==> src/rtl/prog_loader_if.sv <==
// Byte stream carrying the program image from its source into prog_loader.
// Master drives valid/data, slave answers with ready.
interface prog_loader_if;
    logic       in_valid;
    logic [7:0] in_data;
    logic       in_ready;

    modport master (output in_valid, output in_data, input in_ready);
    modport slave  (input in_valid, input in_data, output in_ready);
endinterface

==> src/rtl/prog_loader.sv <==
// Boot loader: streams a length-prefixed program into a 16-byte instruction memory, zero-fills the rest.
// Define LOADER_CSUM_EN to require a trailing mod-256 checksum byte (adds the CSUM state).
//
// state | meaning
// IDLE  | after reset, waiting for start, core held in reset
// LEN   | waiting for the length byte N
// DATA  | accepting and writing N instruction bytes
// CSUM  | waiting for the checksum byte (LOADER_CSUM_EN only)
// FILL  | writing 8'h00 to addresses N..15
// DONE  | load succeeded, core released
// ERR   | load failed, core held in reset
module prog_loader (
    input  logic         clk,
    input  logic         rst_n,
    input  logic         start,
    prog_loader_if.slave src,
    output logic         imem_we,
    output logic [3:0]   imem_waddr,
    output logic [7:0]   imem_wdata,
    output logic         core_rst,
    output logic         busy,
    output logic         done,
    output logic         err
);

`ifdef LOADER_CSUM_EN
    typedef enum logic [2:0] {S_IDLE, S_LEN, S_DATA, S_CSUM, S_FILL, S_DONE, S_ERR} state_t;
`else
    typedef enum logic [2:0] {S_IDLE, S_LEN, S_DATA, S_FILL, S_DONE, S_ERR} state_t;
`endif

    state_t     state, state_nxt;
    logic [4:0] len, len_nxt;
    logic [4:0] idx, idx_nxt;
    logic       we_nxt;
    logic [3:0] waddr_nxt;
    logic [7:0] wdata_nxt;
    logic       accept;
`ifdef LOADER_CSUM_EN
    logic [7:0] sum, sum_nxt;
`endif

`ifdef LOADER_CSUM_EN
    assign src.in_ready = (state == S_LEN) || (state == S_DATA) || (state == S_CSUM);
`else
    assign src.in_ready = (state == S_LEN) || (state == S_DATA);
`endif
    assign accept   = src.in_valid && src.in_ready;
    assign busy     = src.in_ready || (state == S_FILL);
    assign done     = (state == S_DONE);
    assign err      = (state == S_ERR);
    assign core_rst = (state != S_DONE);

    always_ff @(posedge clk or negedge rst_n) begin
        if (!rst_n) begin
            state      <= S_IDLE;
            len        <= '0;
            idx        <= '0;
            imem_we    <= 1'b0;
            imem_waddr <= '0;
            imem_wdata <= '0;
`ifdef LOADER_CSUM_EN
            sum        <= '0;
`endif
        end else begin
            state      <= state_nxt;
            len        <= len_nxt;
            idx        <= idx_nxt;
            imem_we    <= we_nxt;
            imem_waddr <= waddr_nxt;
            imem_wdata <= wdata_nxt;
`ifdef LOADER_CSUM_EN
            sum        <= sum_nxt;
`endif
        end
    end

    always_comb begin
        state_nxt = state;
        len_nxt   = len;
        idx_nxt   = idx;
        we_nxt    = 1'b0;
        waddr_nxt = imem_waddr;
        wdata_nxt = imem_wdata;
`ifdef LOADER_CSUM_EN
        sum_nxt   = sum;
`endif
        case (state)
            S_IDLE, S_DONE, S_ERR: begin
                if (start) begin
                    state_nxt = S_LEN;
                    idx_nxt   = '0;
`ifdef LOADER_CSUM_EN
                    sum_nxt   = '0;
`endif
                end
            end
            S_LEN: begin
                if (accept) begin
                    if ((src.in_data == 8'd0) || (src.in_data > 8'd16)) begin
                        state_nxt = S_ERR;
                    end else begin
                        len_nxt   = src.in_data[4:0];
                        state_nxt = S_DATA;
                    end
                end
            end
            S_DATA: begin
                if (accept) begin
                    we_nxt    = 1'b1;
                    waddr_nxt = idx[3:0];
                    wdata_nxt = src.in_data;
                    idx_nxt   = idx + 5'd1;
`ifdef LOADER_CSUM_EN
                    sum_nxt   = sum + src.in_data;
                    if (idx + 5'd1 == len) state_nxt = S_CSUM;
`else
                    // A full 16-byte image leaves nothing to fill.
                    if (idx + 5'd1 == len) state_nxt = (len == 5'd16) ? S_DONE : S_FILL;
`endif
                end
            end
`ifdef LOADER_CSUM_EN
            S_CSUM: begin
                if (accept) begin
                    if (src.in_data != sum) state_nxt = S_ERR;
                    else                    state_nxt = (idx == 5'd16) ? S_DONE : S_FILL;
                end
            end
`endif
            S_FILL: begin
                we_nxt    = 1'b1;
                waddr_nxt = idx[3:0];
                wdata_nxt = 8'h00;
                idx_nxt   = idx + 5'd1;
                if (idx == 5'd15) state_nxt = S_DONE;
            end
            default: state_nxt = S_IDLE;
        endcase
    end

endmodule

==> src/flat_wrapper.sv <==
// flat-port wrapper written by rule: the top's interface ports become plain ports
module prog_loader_flat 
  (clk, rst_n, start, imem_we, imem_waddr, imem_wdata, core_rst, busy, done, err, src_in_valid, src_in_data, src_in_ready);
  prog_loader_if src_i ();
  input  logic clk;
  input  logic rst_n;
  input  logic start;
  output logic imem_we;
  output logic [3:0] imem_waddr;
  output logic [7:0] imem_wdata;
  output logic core_rst;
  output logic busy;
  output logic done;
  output logic err;
  input wire logic [$bits(src_i.in_valid)-1:0] src_in_valid;
  input wire logic [$bits(src_i.in_data)-1:0] src_in_data;
  output wire logic [$bits(src_i.in_ready)-1:0] src_in_ready;
  assign src_i.in_valid = src_in_valid;
  assign src_i.in_data = src_in_data;
  assign src_in_ready = src_i.in_ready;
  prog_loader u_core (.clk(clk), .rst_n(rst_n), .start(start), .src(src_i), .imem_we(imem_we), .imem_waddr(imem_waddr), .imem_wdata(imem_wdata), .core_rst(core_rst), .busy(busy), .done(done), .err(err));
endmodule
==> config.mk <==
export PLATFORM = ihp-sg13g2
export DESIGN_NAME = prog_loader_flat
export DESIGN_NICKNAME = d
export VERILOG_FILES = /design/src/rtl/prog_loader_if.sv /design/src/rtl/prog_loader.sv /design/src/flat_wrapper.sv
export SDC_FILE = /design/constraint.sdc
export NUM_CORES = 1
export LEC_CHECK = 0
export BUFFER_PORTS_ARGS = -buffer_cell sg13g2_buf_4
export CAP_MARGIN = 40
export CORE_ASPECT_RATIO = 0.9
export CORE_MARGIN = 35
export CORE_UTILIZATION = 40
export DETAILED_ROUTE_END_ITERATION = 10
export GPL_TIMING_DRIVEN = 0
export PLACE_DENSITY = 0.71
export SYNTH_ARGS = -nofsm -noshare
export SYNTH_HDL_FRONTEND = slang
export SYNTH_SLANG_ARGS = --single-unit
==> constraint.sdc <==
create_clock -name clk -period 1.4 [get_ports clk]
set_clock_uncertainty 0.1 [all_clocks]
set_input_delay 0.14 -clock clk [delete_from_list [all_inputs] [get_ports clk]]
set_output_delay 0.14 -clock clk [all_outputs]
set_load 0.02 [all_outputs]
==> ihp-sg13g2_excerpts/config.mk <==
# Excerpt of ihp-sg13g2/config.mk
# A value set with ?= is a default, which the design's own settings replace.
export DONT_USE_CELLS += \
sg13g2_lgcp_1 \
sg13g2_sighold \
sg13g2_slgcp_1 \
sg13g2_dfrbp_2
export CORE_MARGIN ?= 17.5
export PLACE_DENSITY ?= 0.65
export MIN_ROUTING_LAYER    ?= Metal2
export MAX_ROUTING_LAYER    ?= Metal5
==> ihp-sg13g2_excerpts/tech.lef <==
# Excerpt of ihp-sg13g2/lef/sg13g2_tech.lef
LAYER Metal1
  TYPE ROUTING ;
  DIRECTION HORIZONTAL ;
  PITCH 0.42 ;
  WIDTH 0.16 ;
END Metal1
LAYER Metal2
  TYPE ROUTING ;
  DIRECTION VERTICAL ;
  PITCH 0.48 ;
  WIDTH 0.20 ;
END Metal2
LAYER Metal3
  TYPE ROUTING ;
  DIRECTION HORIZONTAL ;
  PITCH 0.42 ;
  WIDTH 0.20 ;
END Metal3
LAYER Metal4
  TYPE ROUTING ;
  DIRECTION VERTICAL ;
  PITCH 0.48 ;
  WIDTH 0.20 ;
END Metal4
LAYER Metal5
  TYPE ROUTING ;
  DIRECTION HORIZONTAL ;
  PITCH 0.42 ;
  WIDTH 0.20 ;
END Metal5
# Excerpt of ihp-sg13g2/lef/sg13g2_stdcell.lef
SITE CoreSite
  CLASS CORE ;
  SIZE 0.48 BY 3.78 ;
END CoreSite
==> ihp-sg13g2_excerpts/setRC.tcl <==
# Excerpt of ihp-sg13g2/setRC.tcl
# kohm/um and pF/um, for estimates until the routed wires are extracted.
set_layer_rc -layer Metal2 -resistance 2.53519E-03 -capacitance 1.69121E-04
set_layer_rc -layer Metal3 -resistance 1.54329E-03 -capacitance 1.82832E-04
set_layer_rc -layer Metal4 -resistance 6.31424E-04 -capacitance 1.66454E-04
set_layer_rc -layer Metal5 -resistance 6.84051E-04 -capacitance 8.57431E-05
set_wire_rc -signal -resistance 2.07259E-03 -capacitance 1.73072E-04
set_wire_rc -clock -resistance 2.48603E-03 -capacitance 1.44812E-04
==> ihp-sg13g2_excerpts/cells.lib <==
/* Excerpt of the cell library that the flow read, with its values unchanged. It holds, for a
   selection of cell families, the type with the most total area after synthesis (run 1). Some cells
   of the worst setup path after layout (run 1) are included. Some of that path's arcs have their
   delay table, in full. Where several tables fit an arc's edges, the slowest sets its delay; tables
   that set no delay on this path are left out. The other tables are samples, cut to their first
   index points. Other cells, attributes and tables are omitted. */
/* ihp-sg13g2/lib/sg13g2_stdcell_typ_1p20V_25C.lib */
library (sg13g2_stdcell_typ_1p20V_25C) {
  delay_model : table_lookup;
  capacitive_load_unit (1,pf);
  leakage_power_unit : "1pW";
  time_unit : "1ns";
  voltage_unit : "1V";
  nom_temperature : 25;
  nom_voltage : 1.2;
  operating_conditions (sg13g2_stdcell_typ_1p20V_25C) {
    process : 1;
    temperature : 25;
    voltage : 1.2;
  }
  power_lut_template (POWER_7x7ds1) {
    variable_1 : input_transition_time;
    variable_2 : total_output_net_capacitance;
  }
  lu_table_template (TIMING_DELAY_7x7ds1) {
    variable_1 : input_net_transition;
    variable_2 : total_output_net_capacitance;
  }
  power_lut_template (passive_POWER_7x1ds1) {
    variable_1 : input_transition_time;
  }
  cell (sg13g2_a22oi_1) {
    area : 10.8486;
    pin (Y) {
      direction : "output";
      function : "!((A1*A2)+(B1*B2))";
      timing () {
        related_pin : "A2";
        timing_sense : negative_unate;
        timing_type : combinational;
        when : "(A1 * B1)";
        cell_rise (TIMING_DELAY_7x7ds1) {
          index_1 ("0.0186, 0.0966, 0.174, 0.3294, 0.6408, 1.263, 2.5074");
          index_2 ("0.001, 0.0234, 0.039, 0.0648, 0.108, 0.18, 0.3");
          values ( \
            "0.0613914, 0.19217, 0.281642, 0.430346, 0.678371, 1.09188, 1.78201", \
            "0.0914372, 0.225951, 0.315976, 0.46448, 0.713476, 1.12657, 1.81727", \
            "0.110246, 0.254308, 0.345001, 0.493732, 0.742196, 1.15669, 1.84546", \
            "0.135567, 0.304329, 0.400462, 0.552075, 0.801306, 1.21529, 1.90483", \
            "0.166234, 0.383976, 0.495571, 0.660718, 0.918833, 1.33579, 2.02576", \
            "0.19977, 0.497113, 0.636707, 0.833165, 1.12242, 1.56313, 2.26241", \
            "0.24372, 0.647254, 0.836079, 1.09066, 1.4424, 1.95054, 2.70573" \
          );
        }
      }
    }
    pin (A1) {
      direction : "input";
      capacitance : 0.00310361;
    }
    pin (A2) {
      direction : "input";
      capacitance : 0.00309569;
    }
    pin (B1) {
      direction : "input";
      capacitance : 0.00303787;
    }
    pin (B2) {
      direction : "input";
      capacitance : 0.00301539;
    }
  }
  cell (sg13g2_dfrbpq_1) {
    area : 48.9888;
    cell_leakage_power : 510.516;
    pin (Q) {
      direction : "output";
      function : "IQ";
      timing () {
        related_pin : "CLK";
        timing_sense : non_unate;
        timing_type : rising_edge;
        cell_rise (TIMING_DELAY_7x7ds1) {
          index_1 ("0.0186, 0.0966, 0.174, 0.3294, 0.6408, 1.263, 2.5074");
          index_2 ("0.001, 0.0234, 0.039, 0.0648, 0.108, 0.18, 0.3");
          values ( \
            "0.156312, 0.221556, 0.264872, 0.336742, 0.456284, 0.655461, 0.98727", \
            "0.193883, 0.259702, 0.303134, 0.374646, 0.494267, 0.693571, 1.02603", \
            "0.219552, 0.28525, 0.328671, 0.400172, 0.519756, 0.718981, 1.05283", \
            "0.258003, 0.323679, 0.367198, 0.438686, 0.558207, 0.75734, 1.0894", \
            "0.313349, 0.378983, 0.422406, 0.494019, 0.613563, 0.812697, 1.14462", \
            "0.389671, 0.455303, 0.498808, 0.570266, 0.689911, 0.889149, 1.22102", \
            "0.492522, 0.55849, 0.601935, 0.673454, 0.793027, 0.992345, 1.32417" \
          );
        }
      }
    }
    pin (CLK) {
      direction : "input";
      capacitance : 0.00276968;
      internal_power () {
        rise_power (passive_POWER_7x1ds1) {
          index_1 ("0.0186, 0.0966, 0.174");
          values ( \
            "0.0110468, 0.0106605, 0.0106869" \
          );
        }
      }
    }
    pin (D) {
      direction : "input";
      capacitance : 0.00141962;
    }
    pin (RESET_B) {
      direction : "input";
      capacitance : 0.00508666;
    }
    ff (IQ,IQN) {
      clear : "RESET_B'";
      clocked_on : "CLK";
      next_state : "D";
    }
  }
  cell (sg13g2_mux2_1) {
    area : 18.144;
    cell_leakage_power : 246.339;
    pin (X) {
      direction : "output";
      function : "(!S*A0)+(S*A1)";
    }
    pin (A0) {
      direction : "input";
      capacitance : 0.00278055;
    }
    pin (A1) {
      direction : "input";
      capacitance : 0.00288461;
    }
    pin (S) {
      direction : "input";
      capacitance : 0.00505031;
    }
  }
  cell (sg13g2_nor2_1) {
    area : 7.2576;
    cell_leakage_power : 82.9235;
    pin (Y) {
      direction : "output";
      function : "!(A+B)";
    }
    pin (A) {
      direction : "input";
      capacitance : 0.00304068;
    }
    pin (B) {
      direction : "input";
      capacitance : 0.00291906;
    }
  }
  cell (sg13g2_o21ai_1) {
    area : 9.072;
    cell_leakage_power : 126.64;
    pin (Y) {
      direction : "output";
      function : "!((A1+A2)*B1)";
      internal_power () {
        related_pin : "B1";
        rise_power (POWER_7x7ds1) {
          index_1 ("0.0186, 0.0966");
          index_2 ("0.001, 0.0234");
          values ( \
            "0.00172614, 0.00224959", \
            "0.00156982, 0.00200902" \
          );
        }
      }
    }
    pin (A1) {
      direction : "input";
      capacitance : 0.00337155;
    }
    pin (A2) {
      direction : "input";
      capacitance : 0.0033406;
    }
    pin (B1) {
      direction : "input";
      capacitance : 0.00320963;
    }
  }
  cell (sg13g2_or2_2) {
    area : 10.8864;
    pin (X) {
      direction : "output";
      function : "(A+B)";
      timing () {
        related_pin : "B";
        timing_sense : positive_unate;
        timing_type : combinational;
        cell_fall (TIMING_DELAY_7x7ds1) {
          index_1 ("0.0186, 0.0966, 0.174, 0.3294, 0.6408, 1.263, 2.5074");
          index_2 ("0.001, 0.0468, 0.078, 0.1296, 0.216, 0.36, 0.6");
          values ( \
            "0.114227, 0.192783, 0.230313, 0.28951, 0.386192, 0.54599, 0.811806", \
            "0.148559, 0.22736, 0.2652, 0.324328, 0.421035, 0.580968, 0.846809", \
            "0.176515, 0.256731, 0.294816, 0.354135, 0.450781, 0.610824, 0.877017", \
            "0.219867, 0.303475, 0.341551, 0.401037, 0.49833, 0.658425, 0.924494", \
            "0.281916, 0.373075, 0.412187, 0.471538, 0.568074, 0.727133, 0.992667", \
            "0.362226, 0.467193, 0.507956, 0.569765, 0.664745, 0.82299, 1.08894", \
            "0.469712, 0.595083, 0.641605, 0.70499, 0.803048, 0.961606, 1.22599" \
          );
        }
      }
    }
    pin (A) {
      direction : "input";
      capacitance : 0.00245609;
    }
    pin (B) {
      direction : "input";
      capacitance : 0.00228363;
    }
  }
}
# == The excerpt's cells in the synthesized netlist (run 1) ==
# synth_cells_by_type
cell_type,count,total_area_um2
dfrbpq_1,26,1273.7
o21ai_1,16,145.2
mux2_1,7,127.0
nor2_1,14,101.6
a22oi_1,9,97.6
or2_2,3,32.7
other types (21),78,771.1
all cells,153,2548.9

# == Slew, load and delay along the final worst setup path (run 1) ==
# Loads are pin plus wire capacitance. Wire resistance can move a delay away from a plain table lookup.
# layout_launch
path_type,reg2reg
launch_clk_at_ns,0.1960
# layout_path_arcs
cell_type,arc,edges,input_wire_delay_ns,input_transition_ns,load_pF,cell_delay_ns,out_arrival_ns
dfrbpq_1,CLK->Q,rise->rise,0.0000,0.0472,0.0169,0.2164,0.4124
buf_8,A->X,rise->rise,0.0002,0.0765,0.0128,0.0886,0.5011
buf_1,A->X,rise->rise,0.0002,0.0227,0.0367,0.1540,0.6552
nor2_1,A->Y,rise->fall,0.0003,0.1548,0.0071,0.0864,0.7419
a22oi_1,A2->Y,fall->rise,0.0000,0.0559,0.0041,0.0940,0.8360
nand4_1,B->Y,rise->fall,0.0000,0.0790,0.0040,0.1159,0.9519
buf_4,A->X,fall->fall,0.0000,0.0879,0.0202,0.1091,1.0610
or2_2,B->X,fall->fall,0.0003,0.0315,0.0044,0.1258,1.1871
a21oi_1,A2->Y,fall->rise,0.0000,0.0353,0.0045,0.0815,1.2687
# layout_capture
t_arrival_ns,1.2687
required_time_ns,1.3702
path_slack_ns,0.1015

==> implementation parameters, run 1 <==
Parameter                              Value

Logic synthesis
  Dominant register cell in the synthesized netlist ... sg13g2_dfrbpq_1
  Most area-hungry cell type in the Yosys netlist ... sg13g2_dfrbpq_1
  Cell count after synthesis ... ~150
  Summed instance area of the synthesized netlist ... 2550 sq um
  Synthesized area divided by synthesized cell count ... 16.7 sq um
  FF+latch count, synth ... 26
  Warnings, synthesis ... 1
  Number of distinct library cells after synthesis ... 27
  Fraction of post-synthesis cell area in the top cell type by area ... 0.500
  Post-synthesis net count ... 165
  Post-synthesis sequential area ratio ... 0.500
  Dominant cells by area after synthesis ... sg13g2_dfrbpq_1, sg13g2_o21ai_1, sg13g2_mux2_1, sg13g2_nor2_1, sg13g2_a22oi_1

Route
  Pre-antenna DRT Iters ... 4
  WL per Instance ... around 27 um
  Count of nets left with antenna violations after detail routing ... 0
  Total length of routed wires ... 5.47 mm
  Post-detailed-route DRC marker count ... 0
  Iteration-0 DRC Markers ... 37
  Vias per cell ... 6.00
  Via Count ... 1194

Die
  DIE WIDTH ... 154 um
  Number of placement rows ... 19
  Overall die height ... 146 um
  TAP cells ... 0
  Number of placed I/O pins ... 30
  Starting density of the core ... 0.423
  Area inside the core boundary ... 6030 sq um
  Die area ... 22500 sq um

Global route
  Aggregate global routing overflow ... 0
  Vias in the first global route ... 1257
  Overall track demand over capacity in global routing ... 0.0333
  First-pass GRT wire length ... ~8.5 mm
  Largest net degree at the start of global routing ... 9
  Antenna violations before repair ... 0

Critical path
  Reg-to-reg startpoint ... u_core.state[1]
  Critical Path AT ... roughly 1.3 ns
  Kind of capture point of the worst setup path ... flip-flop
  Cell count of the worst reg-to-reg path ... 8
  Reg2reg end ... u_core.state[2]
  Peak fanout along the critical path ... 8
  Type of the worst setup path ... reg -> reg
  Required time at the worst-slack endpoint ... 1.37 ns
  FF-to-FF setup slack ... 0.10 ns
  Crit path launch type ... flip-flop

Power and ir drop
  Sw Share ... 0.285
  Leakage dissipation ... between 150 and 200 nW
  Worst IR drop on VDD ... 0.00662 V
  Part of the power in registers ... 0.543
  Power share of the combinational group ... 0.348
  Proportion of power drawn by the clock network ... 0.109
  Internal Pwr Total ... 0.00195 W
  Power Density ... 869 nW/um^2
  Net switching power ... just under 0.0008 W

Run
  Count of max-cap constraint violations ... 0

Clock tree
  TritonCTS clock tree ... done
  Count of hold-fix buffers inserted at cts ... 0
  CTS-repair resized insts ... 0
  Deepest clock path buffer count ... 2
  Num Clock Sinks ... 26
  Setup fix buffers added after clock tree synthesis ... 0
  Number of levels in the clock H-tree ... 2
  Clock latency reported for the late side of the worst-skew pair ... about 0.2 ns
  Post-CTS clock slew at the launch and capture registers of the worst setup and hold paths ... 0.05 ns
  Total clock buffers created by CTS ... 5
  Clock root cell ... sg13g2_buf_4

Finish
  Fraction of layout instances using a drive strength above 1 ... 0.226
  Register cell area after layout ... 1270 sq um
  Most common cell after layout, fill and taps aside ... sg13g2_buf_4
  Antenna diode count ... 0
  Most used cells in the layout excluding fill and tap cells ... sg13g2_buf_4, sg13g2_dfrbpq_1, sg13g2_inv_1
  FILL cells ... 351
  Area of combinational cells with multiple inputs ... 1130 sq um
  Synthesis-to-finish area growth ... 23.0%
  Count of nets after finishing ... 211

Timing
  Maximum achievable frequency ... a little under 0.8 GHz
  Min cycle time layout ... 1.30 ns
  Final cycle utilization of the critical path ... 0.928
  Slew at the pin closest to its max-slew limit ... 0.274 ns
  Max Transition Viols Final ... 0
  Number of max-fanout violations in the final report ... 0
  Headroom to the max-slew limit ... 0.891
  Hold Fails Final Rpt ... 0
  Count of final setup violators ... 0
  RSZ-0062 raised after global routing ... false
  Setup TNS ... 0 ns
  Minimum setup slack in the final design ... 0.101 ns

Placement
  Estimated wirelength of the detail-placed design ... 4.44 mm
  Buffers added on ports ... 29
  Routability congestion estimate ... 0.521
  Pre-CTS WS ... 0.0306 ns

Min path
  Class of the tightest hold or removal check ... in -> reg
  Cells on Worst Hold Path ... 3
  Endpoint, Worst Hold ... u_core.imem_wdata[6]
  Startpoint of the worst hold path ... src_in_data[6]

Outcome
  Result of the run ... finished, final reports clean
metal layers:
| metal | GRT usage | wire [um] | vias to the layer above |
|---|---|---|---|
| Metal2 | 0.0754 | 2750 | 542 |
| Metal1 | - | - | 637 |
| Metal3 | 0.0593 | 2670 | 15 |
| Metal5 | 0 | 0 | - |
| Metal4 | 0 | 44 | 0 |
critical path, cell delays in order, from the launching register on:
cell             delay [ns]
sg13g2_dfrbpq_1        0.22
sg13g2_buf_8           0.09
sg13g2_buf_1           0.15
sg13g2_nor2_1          0.09
sg13g2_a22oi_1         0.09
sg13g2_nand4_1         0.12
sg13g2_buf_4           0.11
sg13g2_or2_2           0.13
sg13g2_a21oi_1         0.08
sequential cells by signal (all words and copies together), names as in the netlist:
register	count
u_core.imem_waddr	4
u_core.len	5
u_core.imem_we	1
u_core.idx	5
u_core.imem_wdata	8
u_core.state	3
worst max-delay path by stage:
stage	depth (start not counted)	endpoint	from	slack, ns
finish	8	u_core.state[2]	u_core.state[1]	0.10
global route	6	u_core.state[0]	u_core.idx[2]	0.02
CTS	7	u_core.state[2]	u_core.state[1]	0.01
detailed placement	7	u_core.state[2]	u_core.state[1]	0.03
global placement	5	u_core.state[1]	u_core.idx[2]	0.05
floorplan	5	u_core.state[1]	u_core.idx[3]	0.22
synthesized netlist by cell type (all sizes together) (2+ instances only):
cell type / instances
a21o: 2
nand2: 4
o21ai: 16
xor2: 3
buf: 6
nor2: 14
inv: 15
xnor2: 5
nor2b: 9
nor4: 3
a21oi: 3
nand3: 6
a221oi: 2
a22oi: 9
mux2: 9
or2: 3
nand4: 4
nor3: 3
nand2b: 4
dfrbpq: 26
and2: 5
power by group through the flow:
| stage | Clock [W] | Sequential [W] | Combinational [W] |
|---|---|---|---|
| final | 0.000296 | 0.00148 | 0.000949 |
| after global routing | 0.000328 | 0.00150 | 0.00104 |
| after detailed placement | 0 | 0.00149 | 0.000945 |
| after global placement | 0 | 0.00148 | 0.000900 |
| after floorplan | 0 | 0.00153 | 0.000469 |
| after CTS | 0.000306 | 0.00148 | 0.000945 |
through the flow:
stage / area [sq um] / instances / power, W / utilization / hold WS [ns]
global placement: 2970 / 182 / 0.00238 / 0.492 / 0.191
floorplan: 2550 / 153 / 0.00200 / - / 0.137
finish: 3140 / 199 / 0.00272 / 0.520 / 0.0240
detailed placement: 3010 / 188 / 0.00244 / 0.500 / 0.208
global route: 3140 / 199 / 0.00287 / 0.520 / 0.0214
CTS: 3100 / 195 / 0.00273 / 0.513 / 0.0176
cell families after synthesis:
logic type / after synthesis / share of synthesized area
AO/OA/AOI/OAI: 32 / 0.127
XOR/XNOR: 8 / 0.0456
buffers and inverters: 21 / 0.0569
flip-flops: 26 / 0.500
multiplexers: 9 / 0.0655
AND/OR/NAND/NOR: 57 / 0.205
layout make-up:
class / instances / area share
timing repair buffer: 39 / 0.160
sequential: 26 / 0.406
multi-input combinational: 106 / 0.361
buffer: 6 / 0.0203
clock buffer: 5 / 0.0231
inverter: 15 / 0.0260
clock inverter: 2 / 0.00347
Power figures use the tool's default switching activity.
==> run 2: changes to the inputs <==
--- a/config.mk
+++ b/config.mk
@@ -5,10 +5,9 @@
 export SDC_FILE = /design/constraint.sdc
 export NUM_CORES = 1
 export LEC_CHECK = 0
-export BUFFER_PORTS_ARGS = -buffer_cell sg13g2_buf_4
+export BUFFER_PORTS_ARGS = -buffer_cell sg13g2_buf_2
 export CAP_MARGIN = 40
 export CORE_ASPECT_RATIO = 0.9
-export CORE_MARGIN = 35
 export CORE_UTILIZATION = 40
 export DETAILED_ROUTE_END_ITERATION = 10
 export GPL_TIMING_DRIVEN = 0
@@ -16,3 +15,4 @@
 export SYNTH_ARGS = -nofsm -noshare
 export SYNTH_HDL_FRONTEND = slang
 export SYNTH_SLANG_ARGS = --single-unit
+export TNS_END_PERCENT = 5
==> run 2 against run 1 <==
Register-to-register slack got worse by 0.05 ns. Utilization is 2.3 points lower. Worst setup slack lost 0.048 ns. Via count up 2.5%. Final area decreased by 4.9%. Critical path depth down 1. Power fell by 3.9%. Die area decreased by 41%. Largest cell class unchanged.
==> implementation parameters, run 2 (synthesis results as in run 1) <==
Parameter                              Value

Outcome
  Result of the run ... finished, final reports clean

Critical path
  Delay of the slowest critical-path stage ... 0.27 ns
  Crit path launch type ... flip-flop
  Slowest cell on the critical path ... sg13g2_dfrbpq_1
  Series of cell instances along the critical path ... nand4_1, buf_1, or4_1, nand4_1, buf_4, mux2_2, o21ai_1
  Crit-path most repeated cell ... sg13g2_nand4_1
  Critical Path AT ... approximately 1.3 ns
  Required time at the worst-slack endpoint ... 1.37 ns
  Type of the worst setup path ... reg -> reg
  Peak fanout along the critical path ... 8
  Kind of capture point of the worst setup path ... flip-flop

Finish
  Reg with most FFs ... u_core.imem_wdata
  Fraction of layout instances using a drive strength above 1 ... 0.236
  FILL cells ... around 360
  Largest regs ... u_core.imem_wdata (8), u_core.idx (5), u_core.len (5)
  Finished Layout Cells ... 199
  Largest register FFs ... 8
  Count of nets after finishing ... 211
  Antenna diode count ... 0
  Final core area utilization ... 0.497
  Area of combinational cells with multiple inputs ... 1130 sq um
  Synthesis-to-finish area growth ... 16.9%
  Register cell area after layout ... 1280 sq um
  Most used cells in the layout excluding fill and tap cells ... sg13g2_buf_2, sg13g2_dfrbpq_1, sg13g2_inv_1
  Most common cell after layout, fill and taps aside ... sg13g2_buf_2
  Area of all placed cells without fillers ... 2980 sq um

Timing
  Minimum setup slack in the final design ... 0.0531 ns
  Final cycle utilization of the critical path ... 0.962
  Hold Fails Final Rpt ... 0
  Max Transition Viols Final ... 0
  Count of final setup violators ... 0
  Maximum achievable frequency ... between 0.7 and 0.8 GHz
  Headroom to the max-slew limit ... 0.886
  Min cycle time layout ... 1.35 ns
  Slew at the pin closest to its max-slew limit ... 0.285 ns
  Number of max-fanout violations in the final report ... 0

Clock tree
  Number of levels in the clock H-tree ... 2
  Total clock buffers created by CTS ... 5
  Post-CTS clock slew at the launch and capture registers of the worst setup and hold paths ... 0.05 ns
  TritonCTS clock tree ... done
  Num Clock Sinks ... 26
  Clock latency reported for the late side of the worst-skew pair ... around 0.2 ns
  Deepest clock path buffer count ... 2
  Clock root cell ... sg13g2_buf_4
  Count of hold-fix buffers inserted at cts ... 0

Placement
  Routability congestion estimate ... 0.546
  Total placed cells including tap cells ... 188
  Placed cell area ... ~2900 sq um
  Pre-CTS WS ... 0.0138 ns
  Estimated wirelength of the detail-placed design ... 3.78 mm
  Buffers added on ports ... 29

Die
  Overall die height ... 111 um
  Starting density of the core ... 0.425
  Number of placement rows ... 19
  TAP cells ... 0
  Die area ... ~13000 sq um
  Number of placed I/O pins ... 30
  DIE WIDTH ... 119 um
  Area inside the core boundary ... 6000 sq um

Route
  Post-detailed-route DRC marker count ... 0
  Via Count ... 1224
  Iteration-0 DRC Markers ... 84
  Vias per cell ... roughly 6.2
  Pre-antenna DRT Iters ... 4
  Count of nets left with antenna violations after detail routing ... 0
  Total length of routed wires ... 4.77 mm
  WL per Instance ... 23.9 um

Global route
  Antenna violations before repair ... 0
  First-pass GRT wire length ... 8.01 mm
  Largest net degree at the start of global routing ... 9
  Aggregate global routing overflow ... 0
  Metal3 GRT Util ... 0.0867
  Grt Metal4 use ... 0
  Vias in the first global route ... 1248
  Most Crowded Layer GR ... Metal2
  Global-route Metal2 utilization ... 0.138
  Overall track demand over capacity in global routing ... 0.0547

Power and ir drop
  Total Power ... 0.00262 W
  Leakage dissipation ... 201 nW
  Worst IR drop on VDD ... approximately 0.0064 V
  Power Density ... roughly 880 nW/um^2

Min path
  Class of the tightest hold or removal check ... in -> reg

Run
  Count of max-cap constraint violations ... 0
## run 2: worst paths after layout
check	start	end	slack, ns	cells past startpoint
max	u_core.idx[3]	u_core.state[1]	0.05	7
max reg2reg	u_core.idx[3]	u_core.state[1]	0.05	7
min reg2reg	u_core.imem_waddr[0]	u_core.imem_waddr[0]	0.20	2
min	src_in_data[7]	u_core.imem_wdata[7]	0.04	3
max in group asynchronous	rst_n	u_core.imem_wdata[0]	0.49	4
min in group asynchronous	rst_n	u_core.state[1]	0.17	2
## run 2: cell type report
type	count	share of cell area
sequential	26	0.429
inverter	15	0.0274
timing repair buffer	39	0.115
multi-input combinational	106	0.379
buffer	6	0.0213
clock inverter	2	0.00365
clock buffer	5	0.0243
## run 2: power breakdown
group	switching [W]	internal, W
Combinational	0.000459	0.000385
Sequential	0.000137	0.00134
Clock	0.000162	0.000136
Total	0.000758	0.00186
## run 2: stage by stage
| step | hold slack, ns | TNS (ns) |
|---|---|---|
| after global routing | 0.0312 | -0.0363 |
| final | 0.0427 | 0 |
| after global placement | 0.187 | 0 |
| after CTS | 0.0384 | 0 |
| after detailed placement | 0.194 | 0 |
| after floorplan | 0.137 | 0 |
## run 2: worst max-delay path, delay by kind of cell (launching register included)
kind                   cells  cell delay (ns)
AO/OA/AOI/OAI              1             0.04
flip-flops                 1             0.27
buffers and inverters      2             0.23
AND/OR/NAND/NOR            3             0.40
multiplexers               1             0.18
## run 2: what timing repair did
item                       CTS  global route
setup buffers                2             2
hold endpoints to repair     0             0
pin swaps                    1             2
gates resized for setup      0             3
setup endpoints to repair    1             3
## run 2: metal layers
metal	vias up	wire (um)
Metal2	552	2480
Metal5	-	9
Metal1	636	-
Metal4	4	93
Metal3	32	2180
==> run 3: changes to the inputs <==
--- a/config.mk
+++ b/config.mk
@@ -8,7 +8,9 @@
 export BUFFER_PORTS_ARGS = -buffer_cell sg13g2_buf_2
 export CAP_MARGIN = 40
 export CORE_ASPECT_RATIO = 0.9
+export CORE_MARGIN = 24
 export CORE_UTILIZATION = 40
+export CTS_BUF_LIST = sg13g2_buf_4 sg13g2_buf_8
 export DETAILED_ROUTE_END_ITERATION = 10
 export GPL_TIMING_DRIVEN = 0
 export PLACE_DENSITY = 0.71
==> run 3 against run 2 <==
Non-clock buffer count is 1 lower. Sequential share of layout area is 0.13 points lower. Clock power is 2% lower. Hold slack worse by 0.017 ns. Global-route usage is 1.4 points lower. Via count is 3.0% lower. Sequential power hardly changed. Critical path depth is 1 higher. Final area is 0.12% lower. Combinational power is 0.8% lower. Power is 0.61% lower. Critical endpoint is now u_core.state[0].
==> implementation parameters, run 3 (synthesis results as in run 1) <==
Parameter                              Value

Power and ir drop
  Power Density ... just under 900 nW/um^2
  Worst IR drop on VDD ... about 0.0066 V
  Leakage dissipation ... 207 nW

Critical path
  Cell count of the worst reg-to-reg path ... 8
  FF-to-FF setup slack ... 0.09 ns
  Type of the worst setup path ... reg -> reg
  Critical Path AT ... 1.28 ns
  Reg-to-reg startpoint ... u_core.idx[1]
  Required time at the worst-slack endpoint ... 1.37 ns
  Crit path launch type ... flip-flop
  Delay of the slowest critical-path stage ... roughly 0.27 ns
  Slowest cell on the critical path ... sg13g2_dfrbpq_1
  Series of cell instances along the critical path ... nand4_1, buf_4, or4_1, nand4_1, buf_4, buf_1, nand3_1, o21ai_1
  Reg2reg end ... u_core.state[0]
  Peak fanout along the critical path ... 8
  Kind of capture point of the worst setup path ... flip-flop

Run
  Count of max-cap constraint violations ... 0

Min path
  Endpoint, Worst Hold ... u_core.imem_wdata[5]
  Class of the tightest hold or removal check ... in -> reg
  Cells on Worst Hold Path ... 3
  Startpoint of the worst hold path ... src_in_data[5]

Global route
  Largest net degree at the start of global routing ... 9
  Overall track demand over capacity in global routing ... 0.0407
  Vias in the first global route ... about 1.2k
  Aggregate global routing overflow ... 0
  Antenna violations before repair ... 0
  First-pass GRT wire length ... 7.52 mm

Clock tree
  Deepest clock path buffer count ... 2
  Clock latency reported for the late side of the worst-skew pair ... between 0.15 and 0.2 ns
  Total clock buffers created by CTS ... 5
  Number of levels in the clock H-tree ... 2
  Clock root cell ... sg13g2_buf_4
  Post-CTS clock slew at the launch and capture registers of the worst setup and hold paths ... roughly 0.050 ns
  Num Clock Sinks ... 26
  Count of hold-fix buffers inserted at cts ... 0
  TritonCTS clock tree ... done

Placement
  Routability congestion estimate ... 0.507
  Buffers added on ports ... 29
  Estimated wirelength of the detail-placed design ... 3.72 mm

Outcome
  Result of the run ... finished, final reports clean

Die
  Die area ... roughly 16000 sq um
  Number of placement rows ... 19
  Area inside the core boundary ... 6030 sq um
  DIE WIDTH ... roughly 130 um
  Number of placed I/O pins ... 30
  Overall die height ... 124 um
  TAP cells ... 0
  Starting density of the core ... 0.423

Timing
  Headroom to the max-slew limit ... 0.883
  Slew at the pin closest to its max-slew limit ... 0.293 ns
  Worst Hold Slack ... approximately 0.026 ns
  Max Transition Viols Final ... 0
  Number of max-fanout violations in the final report ... 0
  Min cycle time layout ... 1.31 ns
  Maximum achievable frequency ... 0.763 GHz
  Hold Fails Final Rpt ... 0
  Final cycle utilization of the critical path ... 0.937
  Setup TNS ... 0 ns
  RSZ-0062 raised after global routing ... false
  Count of final setup violators ... 0

Finish
  FILL cells ... 344
  Largest regs ... u_core.imem_wdata (8), u_core.idx (5), u_core.len (5)
  Area of combinational cells with multiple inputs ... 1130 sq um
  Antenna diode count ... 0
  Reg with most FFs ... u_core.imem_wdata
  Synthesis-to-finish area growth ... 16.8%
  Most common cell after layout, fill and taps aside ... sg13g2_buf_2
  Count of nets after finishing ... 210
  Register cell area after layout ... 1270 sq um
  Largest register FFs ... 8
  Fraction of layout instances using a drive strength above 1 ... 0.232
  Most used cells in the layout excluding fill and tap cells ... sg13g2_buf_2, sg13g2_dfrbpq_1, sg13g2_inv_1

Route
  Iteration-0 DRC Markers ... 61
  Count of nets left with antenna violations after detail routing ... 0
  Via Count ... 1187
  Vias per cell ... 5.99
  Pre-antenna DRT Iters ... 4
  Total length of routed wires ... 4.76 mm
  Post-detailed-route DRC marker count ... 0
  WL per Instance ... 24.0 um
## run 3: changes by cell type in the layout (fill, tap and decap cells not counted)
cell,delta
sg13g2_buf_4,+1
sg13g2_buf_2,+1
sg13g2_dfrbpq_1,+3
sg13g2_dfrbpq_2,-3
sg13g2_buf_1,-3
## run 3: timing repair
action	CTS	global route
setup buffers	0	3
gates resized for setup	0	1
setup endpoints to repair	0	3
## run 3: worst max-delay path: cells and delay by family, from the launching register on
kind	cells	cell delay, ns
flops	1	0.27
compound gates	1	0.08
simple gates	4	0.43
buf+inv	3	0.30
## run 3: final cells by class
type / instances / share of cell area
buffer: 6 / 0.0213
clock buffer: 5 / 0.0244
clock inverter: 2 / 0.00366
inverter: 15 / 0.0274
multi-input combinational: 106 / 0.380
sequential: 26 / 0.428
timing repair buffer: 38 / 0.116
## run 3: worst max-delay path by stage
| stage | depth (start not counted) | slack [ns] | to | start |
|---|---|---|---|---|
| finish | 8 | 0.09 | u_core.state[0] | u_core.idx[1] |
| global route | 7 | 0.02 | u_core.state[1] | u_core.idx[1] |
| CTS | 7 | 0.0002 | u_core.state[2] | u_core.state[1] |
| detailed placement | 7 | 0.02 | u_core.state[2] | u_core.state[1] |
| global placement | 5 | 0.05 | u_core.state[1] | u_core.idx[3] |
| floorplan | 5 | 0.22 | u_core.state[1] | u_core.idx[3] |
## run 3: report_power, final
part	internal (W)	switching, W	total, W
clock	0.000136	0.000158	0.000294
sequential	0.00133	0.000136	0.00147
combinational	0.000391	0.000446	0.000837
total	0.00186	0.000739	0.00260
## run 3: routing by layer
layer / track usage / up-vias / routed length, um
Metal3: 0.0749 / 24 / 2390
Metal4: 0 / 0 / 91
Metal1: - / 638 / -
Metal5: 0 / - / 0
Metal2: 0.0890 / 525 / 2280
## run 3: through the flow
| stage | instance area (sq um) | total power (W) | setup slack (ns) | std cells | utilization |
|---|---|---|---|---|---|
| after floorplan | 2550 | 0.00200 | 0.221 | 153 | - |
| after global placement | 2810 | 0.00228 | 0.0493 | 182 | 0.466 |
| after detailed placement | 2860 | 0.00230 | 0.0236 | 188 | 0.473 |
| after CTS | 2940 | 0.00260 | 0.000245 | 195 | 0.487 |
| after global routing | 2980 | 0.00276 | 0.0224 | 198 | 0.494 |
| final | 2980 | 0.00260 | 0.0887 | 198 | 0.494 |
